`config.mk`:
```
export PLATFORM = ihp-sg13g2
export DESIGN_NAME = rst_ckpt
export DESIGN_NICKNAME = d
export VERILOG_FILES = /design/src/rtl/rst_ckpt.sv
export SDC_FILE = /design/constraint.sdc
export NUM_CORES = 2
export LEC_CHECK = 0
export BUFFER_PORTS_ARGS = -buffer_cell sg13g2_buf_2
export CORE_MARGIN = 24
export CORE_UTILIZATION = 45
export CTS_BUF_LIST = sg13g2_buf_4 sg13g2_buf_8
export DETAILED_ROUTE_END_ITERATION = 8
export HOLD_SLACK_MARGIN = 0.03
export SYNTH_ARGS = -nofsm -noshare
export SYNTH_HDL_FRONTEND = slang
export SYNTH_SLANG_ARGS = --single-unit
export TNS_END_PERCENT = 10
```
`constraint.sdc`:
```
create_clock -name clk -period 1.44 [get_ports clk]
set_input_delay 0.072 -clock clk [delete_from_list [all_inputs] [get_ports clk]]
set_output_delay 0.072 -clock clk [all_outputs]
set_load 0.02 [all_outputs]
```
`src/rtl/rst_ckpt.sv`:
```
// Register status table for Tomasulo dispatch: per-register pending flag and producer tag,
// multi-port CDB clearing, and snapshot/restore slots for branch-misprediction recovery.
module rst_ckpt #(
   parameter  int NUM_REGS = 32,
   parameter  int TAG_W    = 6,
   parameter  int NUM_CDB  = 2,
   parameter  int NUM_CKPT = 4,
   localparam int AW       = $clog2(NUM_REGS),
   localparam int CW       = (NUM_CDB  > 1) ? $clog2(NUM_CDB)  : 1,
   localparam int KW       = (NUM_CKPT > 1) ? $clog2(NUM_CKPT) : 1
) (
   input  logic                      clk,
   input  logic                      reset,
   input  logic [AW-1:0]             dispatch_addr,
   input  logic [TAG_W-1:0]          dispatch_tag,
   input  logic                      dispatch_wen,
   input  logic [AW-1:0]             dispatch_rsaddr,
   output logic [TAG_W-1:0]          dispatch_rstag,
   output logic                      dispatch_rsvalid,
   input  logic [AW-1:0]             dispatch_rtaddr,
   output logic [TAG_W-1:0]          dispatch_rttag,
   output logic                      dispatch_rtvalid,
   input  logic [NUM_CDB*TAG_W-1:0]  cdb_tag,
   input  logic [NUM_CDB-1:0]        cdb_valid,
   output logic [NUM_REGS-1:0]       regfile_wen_onehot,
   output logic [NUM_REGS*CW-1:0]    regfile_wen_sel,
   input  logic                      ckpt_save,
   input  logic [KW-1:0]             ckpt_save_id,
   input  logic [NUM_CKPT-1:0]       ckpt_release,
   input  logic                      flush,
   input  logic [KW-1:0]             flush_id,
   output logic [NUM_CKPT-1:0]       ckpt_valid,
   output logic                      flush_err
);

   logic [NUM_REGS-1:0] pend_q;
   logic [TAG_W-1:0]    tag_q [NUM_REGS];
   logic [NUM_REGS-1:0] snap_pend [NUM_CKPT];
   logic [TAG_W-1:0]    snap_tag  [NUM_CKPT][NUM_REGS];

   logic [NUM_REGS-1:0] hit_any;
   logic [CW-1:0]       hit_sel [NUM_REGS];
   logic [NUM_REGS-1:0] snap_hit [NUM_CKPT];
   logic                disp_hit;
   logic                flush_ok;
   logic                save_go;
   logic [NUM_REGS-1:0] nxt_pend;
   logic [TAG_W-1:0]    nxt_tag [NUM_REGS];
   logic [NUM_CKPT-1:0] nxt_valid;

   // Live-table CDB match; the ascending scan with !hit_any lets the lowest port win.
   always_comb begin
      hit_any = '0;
      for (int unsigned r = 0; r < NUM_REGS; r++) begin
         hit_sel[r] = '0;
         if (r != 0) begin
            for (int unsigned p = 0; p < NUM_CDB; p++) begin
               if (pend_q[r] && cdb_valid[p] && !hit_any[r] &&
                   tag_q[r] == cdb_tag[p*TAG_W +: TAG_W]) begin
                  hit_any[r] = 1'b1;
                  hit_sel[r] = CW'(p);
               end
            end
         end
      end
   end

   always_comb begin
      for (int unsigned k = 0; k < NUM_CKPT; k++) begin
         snap_hit[k] = '0;
         for (int unsigned r = 1; r < NUM_REGS; r++) begin
            for (int unsigned p = 0; p < NUM_CDB; p++) begin
               if (snap_pend[k][r] && cdb_valid[p] &&
                   snap_tag[k][r] == cdb_tag[p*TAG_W +: TAG_W])
                  snap_hit[k][r] = 1'b1;
            end
         end
      end
   end

   always_comb begin
      disp_hit = 1'b0;
      for (int unsigned p = 0; p < NUM_CDB; p++) begin
         if (cdb_valid[p] && cdb_tag[p*TAG_W +: TAG_W] == dispatch_tag)
            disp_hit = 1'b1;
      end
   end

   assign flush_ok = flush && ckpt_valid[flush_id];
   assign save_go  = ckpt_save && !flush;

   always_comb begin
      nxt_pend = pend_q & ~hit_any;
      for (int unsigned r = 0; r < NUM_REGS; r++)
         nxt_tag[r] = tag_q[r];
      if (flush_ok) begin
         nxt_pend = snap_pend[flush_id] & ~snap_hit[flush_id];
         for (int unsigned r = 0; r < NUM_REGS; r++)
            nxt_tag[r] = snap_tag[flush_id][r];
      end else if (dispatch_wen && !flush && dispatch_addr != '0) begin
         // A producer whose tag is already on the CDB leaves nothing pending.
         if (disp_hit) begin
            nxt_pend[dispatch_addr] = 1'b0;
         end else begin
            nxt_pend[dispatch_addr] = 1'b1;
            nxt_tag[dispatch_addr]  = dispatch_tag;
         end
      end
      nxt_pend[0] = 1'b0;
      nxt_tag[0]  = '0;
   end

   always_comb begin
      nxt_valid = ckpt_valid & ~ckpt_release;
      if (save_go)
         nxt_valid[ckpt_save_id] = 1'b1;
      if (flush_ok)
         nxt_valid[flush_id] = 1'b0;
   end

   always_ff @(posedge clk or negedge reset) begin
      if (!reset) begin
         pend_q     <= '0;
         ckpt_valid <= '0;
         flush_err  <= 1'b0;
         for (int unsigned r = 0; r < NUM_REGS; r++)
            tag_q[r] <= '0;
         for (int unsigned k = 0; k < NUM_CKPT; k++) begin
            snap_pend[k] <= '0;
            for (int unsigned r = 0; r < NUM_REGS; r++)
               snap_tag[k][r] <= '0;
         end
      end else begin
         pend_q     <= nxt_pend;
         ckpt_valid <= nxt_valid;
         flush_err  <= flush && !ckpt_valid[flush_id];
         for (int unsigned r = 0; r < NUM_REGS; r++)
            tag_q[r] <= nxt_tag[r];
         for (int unsigned k = 0; k < NUM_CKPT; k++) begin
            if (save_go && ckpt_save_id == KW'(k)) begin
               snap_pend[k] <= nxt_pend;
               for (int unsigned r = 0; r < NUM_REGS; r++)
                  snap_tag[k][r] <= nxt_tag[r];
            end else if (ckpt_valid[k]) begin
               snap_pend[k] <= snap_pend[k] & ~snap_hit[k];
            end
         end
      end
   end

   always_comb begin
      regfile_wen_onehot = hit_any;
      regfile_wen_sel    = '0;
      for (int unsigned r = 0; r < NUM_REGS; r++)
         regfile_wen_sel[r*CW +: CW] = hit_sel[r];
   end

   always_comb begin
      dispatch_rsvalid = 1'b0;
      dispatch_rstag   = '0;
      dispatch_rtvalid = 1'b0;
      dispatch_rttag   = '0;
      if (dispatch_rsaddr != '0) begin
         dispatch_rsvalid = pend_q[dispatch_rsaddr] && !hit_any[dispatch_rsaddr];
         dispatch_rstag   = tag_q[dispatch_rsaddr];
      end
      if (dispatch_rtaddr != '0) begin
         dispatch_rtvalid = pend_q[dispatch_rtaddr] && !hit_any[dispatch_rtaddr];
         dispatch_rttag   = tag_q[dispatch_rtaddr];
      end
   end

endmodule

```
# ---- After elaboration in Yosys (flattened, before gate mapping)
# Index checks and enable logic that the tools add are counted.
dict set report word_totals {
  ff_bits 1094
  out_inout_bits 83
}
dict set report op_classes {
  order_cmp 13
  eq_ne 315
  n_mux 397
  n_bitwise 24
  reduce_logical 711
}
# operator n
set op_table {}
lappend op_table {{$eq 6x6->1} 312}
lappend op_table {{$mux 186} 5}
lappend op_table {{$logic_and 1x1->1} 668}
lappend op_table {{$mux 32} 15}
lappend op_table {{$bmux 192 s2} 1}
lappend op_table {{$mux 1} 353}
lappend op_table {{$and 32x32->32} 7}
lappend op_table {{$not 32->32} 7}
lappend op_table {{$bwmux 192} 1}
lappend op_table {{$bmux 32 s2} 2}
lappend op_table {{$bmux 6 s5} 2}
lappend op_table {{$mux 6} 7}
lappend op_table {{$logic_not 1->1} 35}
lappend op_table {{$or 32x32->32} 1}
lappend op_table {{$demux 6 s5} 1}
lappend op_table {{$bmux 1 s5} 4}
lappend op_table {{$ge 6x6->1 const B} 3}
lappend op_table {{$lt 5x6->1 const B} 3}
lappend op_table {{$not 5->6} 3}
lappend op_table {{$reduce_bool 5->1} 3}
lappend op_table {{$and 4x4->4} 2}
lappend op_table {{$mux 4} 2}
lappend op_table {{$not 4->4} 2}
lappend op_table {{$reduce_bool 2->1} 4}
lappend op_table {{13 further kinds} 17}

# ---- Depth between registers and ports, before layout
dict set report logic_depth {
  depth_word 14
  ltp_mapped 13
  depth_no_buf 9
}

# ---- Worst setup path after synthesis
# Ideal clock, no wire load.
dict set report synth_path {
  kind {register to output}
  from {reg tag_q[140] (netlist name)}
  to {out dispatch_rtvalid}
  arrival_ns 1.377
  required_time_ns 1.368
  setup_slack_ns -0.009
  path_stages_with_launch 11
  n_path_buf 2
  path_cell_list {dfrbpq_1 buf_2 xor2_1 nor4_1 a22oi_1 buf_2 mux4_1 a221oi_1 nand2b_1 a21oi_1 or3_1}
}
dict set report synth_between {
  elab_chain_len 12
}
# element line
set synth_rtl {}
lappend synth_rtl {{from (decl)} 37} ;# logic [TAG_W-1:0] tag_q [NUM_REGS];
lappend synth_rtl {{from (signal, indexed assignment)} 138} ;# tag_q[r] <= nxt_tag[r];
lappend synth_rtl {{$eq 6x6->1} 59} ;# tag_q[r] == cdb_tag[p*TAG_W +: TAG_W]) begin
lappend synth_rtl {{$logic_and 1x1->1} 58} ;# if (pend_q[r] && cdb_valid[p] && !hit_any[r] &&
lappend synth_rtl {{$mux 1} 58}
lappend synth_rtl {{$logic_not 1->1} 58}
lappend synth_rtl {{$logic_and 1x1->1 (2 in series)} 58}
lappend synth_rtl {{$mux 1 *} 58}
lappend synth_rtl {{$bmux 1 s5 *} 168} ;# dispatch_rtvalid = pend_q[dispatch_rtaddr] && !hit_any[dispatch_rtaddr];
lappend synth_rtl {{$mux 1 (implied by the code) *} 168}
lappend synth_rtl {{$logic_not 1->1 *} 168}
lappend synth_rtl {{$logic_and 1x1->1 *} 168}
lappend synth_rtl {{$mux 1 *} 167} ;# if (dispatch_rtaddr != '0) begin
lappend synth_rtl {{to (decl)} 22} ;# output logic dispatch_rtvalid,
# Mark *: on every way between the ends. The rest lies on a longest branch, timed or not. The select of a mux whose other input is x is not followed.

# ---- Worst setup path after layout
dict set report layout_path {
  from {reg tag_q[65] (netlist name)}
  to {out dispatch_rtvalid}
}
# The elaborated chain is that of the path after synthesis.

==> out/results.txt <==
DR pass1 iterations - 5
I/O pin total - 131
Slew HR - 79.2%
Inserted Clock Buffers - 188
initial DRC count - 5,448
Synth top area share - 35.2%
crit path DAT - 2.26 ns
Post-Synthesis Cells - 8,514
leading area contributor after synthesis - dfrbpq_1
wire per inst - 44.4 um
most common cell in the synthesized netlist - xor2_1
tap cells - 0
xor/xnor cell area share of the yosys netlist - 17.9%
mux contribution to synthesized area - 21.7%
DR vias - 67,363
Worst Setup Slack, final - -0.897 ns
vias in the first global route - 66,842
maximum buffer depth of the clock tree - 4
Cell Rows - 152
later-pin clock latency in the skew report - 0.52 ns
die area - 0.395 mm2
Max-Cap Viols - 0
global-route usage over all layers - 13.0%
most frequent cells after synthesis - 1,648 x xor2_1, 1,302 x buf_1, 1,171 x mux2_1
GR Util Metal3 - 21.5%
grt peak-use layer - Metal2
Clock Pin Slew Worst Setup and Hold Paths - 0.03 ns
Worst Hold Class - in -> reg
PortBufs - 128
Mean Syn Cell Area - 17.8 um2
Post-Route WL - 414 mm
largest cells by area after synthesis - dfrbpq_1 35%, xor2_1 16%, mux2_1 14%, mux4_1 7.7%, buf_1 6.2%
initial antenna violation count - 7
Syn Std Cell Area - 0.152 mm2
Metal2 wire length - 190 mm
ys flop type - dfrbpq_1
largest net degree at the start of global routing - 17
Placed Cells - 8,929
fillers - 18,035
first-pass GRT wire length - 584 mm
Max rail drop VDD - 19.2 mV
H-tree lvl count - 5
endpoint type of the worst setup path - primary output
Metal4 routed wirelength - 33.9 mm
Metal2 Resource Use GR - 29.7%
sequential area share after synthesis - 35.2%
DRC Markers - 0
violated checks - max-fanout violations, negative setup slack
crit path time final - 2.34 ns
share of layout cells above drive strength 1 - 17.9%
Worst-Margin Slew - 0.521 ns
#FFs+latches synth - 1,090
Setup Skew - 0.0244 ns
Post-Layout Cell Count - 9,318
Max Freq - 428 MHz
CTS root buf - buf_8
status - complete, but fails checks
fin util - 50.7%
Distinct cells, synth - 38
Compound-Gate Fraction of Synth Area - 3.94%
final hold violations - 0
Pwr Density - 620 mW/mm2
RSZ-0062 raised after global routing - yes
Max FO, Critical Path - 4
DR WL Metal3 - 188 mm
synthesis-to-layout area growth - 11.5%
clock sinks - 1,090
Period Utilization, post-route - 162%
Core Region - 0.333 mm2
CP Class - reg -> out
DIE HEIGHT - 628 um
Pins Over Slew Limit - 0
Final setup viols - 562
Place WS - -0.962 ns
die width - 628 um
Net count, final - 9,344
global-route Metal4 utilization - 1.64%
grt ovf - 0
Yosys warnings - 1
fraction of the mapped netlist area in simple logic gates - 8.99%
HPWL Detailed - 328 mm
CTS tree - built
vias per cell - 7.23
WP data required - 1.37 ns
Antenna Nets Post-Route - 0
Lkg Pwr - 11,600 nW
Initial Util - 45.5%
GPL Wtd Cong - 0.597
main combinational cell family by area after synthesis - multiplexers
max-fanout violation count - 1
startpoint types - flip-flop
## through the flow
| stage | total power [W] | setup TNS (ns) | hold WS [ns] | instance area, um2 |
|---|---|---|---|---|
| after floorplan | 0.0759 | -0.00682 | 0.169 | 152000 |
| after global placement | 0.0828 | -486.86 | 0.283 | 158000 |
| after detailed placement | 0.0835 | -510.04 | 0.281 | 158000 |
| after CTS | 0.103 | -85.97 | 0.105 | 168000 |
| after global routing | 0.108 | -122.60 | 0.0958 | 169000 |
| final | 0.105 | -48.44 | 0.210 | 169000 |
## layer usage
layer | part of all wire [%] | vias to the layer above
Metal1 | - | 30857
Metal2 | 46 | 32862
Metal3 | 45 | 3518
Metal4 | 8.2 | 126
Metal5 | 0.44 | -
## worst paths after layout
kind | start | to | slack, ns | cells after the start
setup / recovery | tag_q[65] | dispatch_rtvalid | -0.90 | 10
hold / removal | flush | flush_err | 0.21 | 5
setup reg to reg | tag_q[160] | snap_pend[101] | -0.22 | 12
hold reg to reg | snap_pend[68] | snap_pend[68] | 0.30 | 2
max in group asynchronous | reset | tag_q[34] | 0.49 | 6
min in group asynchronous | reset | snap_tag[737] | 0.34 | 3
## state kept, by name, indices dropped and copies added, names as in the netlist
signal,cells
snap_tag,744
snap_pend,124
pend_q,31
tag_q,186
ckpt_valid,4
flush_err,1
## cells by family after synthesis
group / count (synthesis)
flops: 1090
other cells: 1
xor+xnor: 1872
compound gates: 605
buf+inv: 1990
simple gates: 1479
mux: 1477
## what timing repair did
action | in CTS | in global routing
endpoints found under the setup margin | 1134 | 967
hold buffers | 17 | 0
setup buffers | 182 | 120
resized for setup | 617 | 166
endpoints found under the hold margin | 50 | 0
pin swaps | 149 | 115
## where the power goes
group          internal (W)  switching, W
sequential           0.0510       0.00654
combinational        0.0150        0.0134
clock                0.0102       0.00857
## final cells by class
| cell class | instances | area, um2 | share of cell area, % |
|---|---|---|---|
| multi-input combinational | 5433 | 80700 | 47.7 |
| sequential | 1090 | 53700 | 31.8 |
| timing repair buffer | 2515 | 29300 | 17.4 |
| clock buffer | 199 | 4690 | 2.78 |
| inverter | 66 | 475 | 0.281 |
| clock inverter | 10 | 79.8 | 0.0472 |
| antenna | 3 | 16.3 | 0.00966 |
| tie | 2 | 14.5 | 0.00859 |
## cells in the final DEF, fill, tap and decap left out, types with 6 or more instances in the layout
master            n
buf_16           83
nor2b_1          19
buf_1          1486
and2_1           12
nor4_2           63
xnor2_1         224
nor3_2           43
a221oi_1         25
nand4_1          19
a21oi_1          27
nor2b_2          18
inv_4             9
or2_1             9
buf_2           417
nor2_1           20
xor2_1         1648
nor3_1          404
o21ai_1         357
nand2_1         365
nand2_2          45
nand3_1         239
and3_2            7
dfrbpq_2        182
mux4_1          306
buf_4           148
buf_8           563
mux2_1         1151
dlygate4sd3_1    17
dfrbpq_1        908
a21oi_2          28
inv_1            46
inv_2            16
and4_1           16
nor4_1           96
nand2b_1         59
nor2_2           11
mux2_2           20
a22oi_1         161
nand3b_1         21
a21o_1            6
## worst max-delay path, cell delays in order (launching register included)
cell	delay, ns
dfrbpq_2	0.22
xor2_1	0.13
nor4_2	0.19
a22oi_1	0.16
buf_4	0.12
mux2_1	0.12
o21ai_1	0.22
a21o_1	0.15
a21oi_1	0.07
or3_2	0.26
buf_8	0.11
Note: power is estimated with default switching activity, not from simulation.
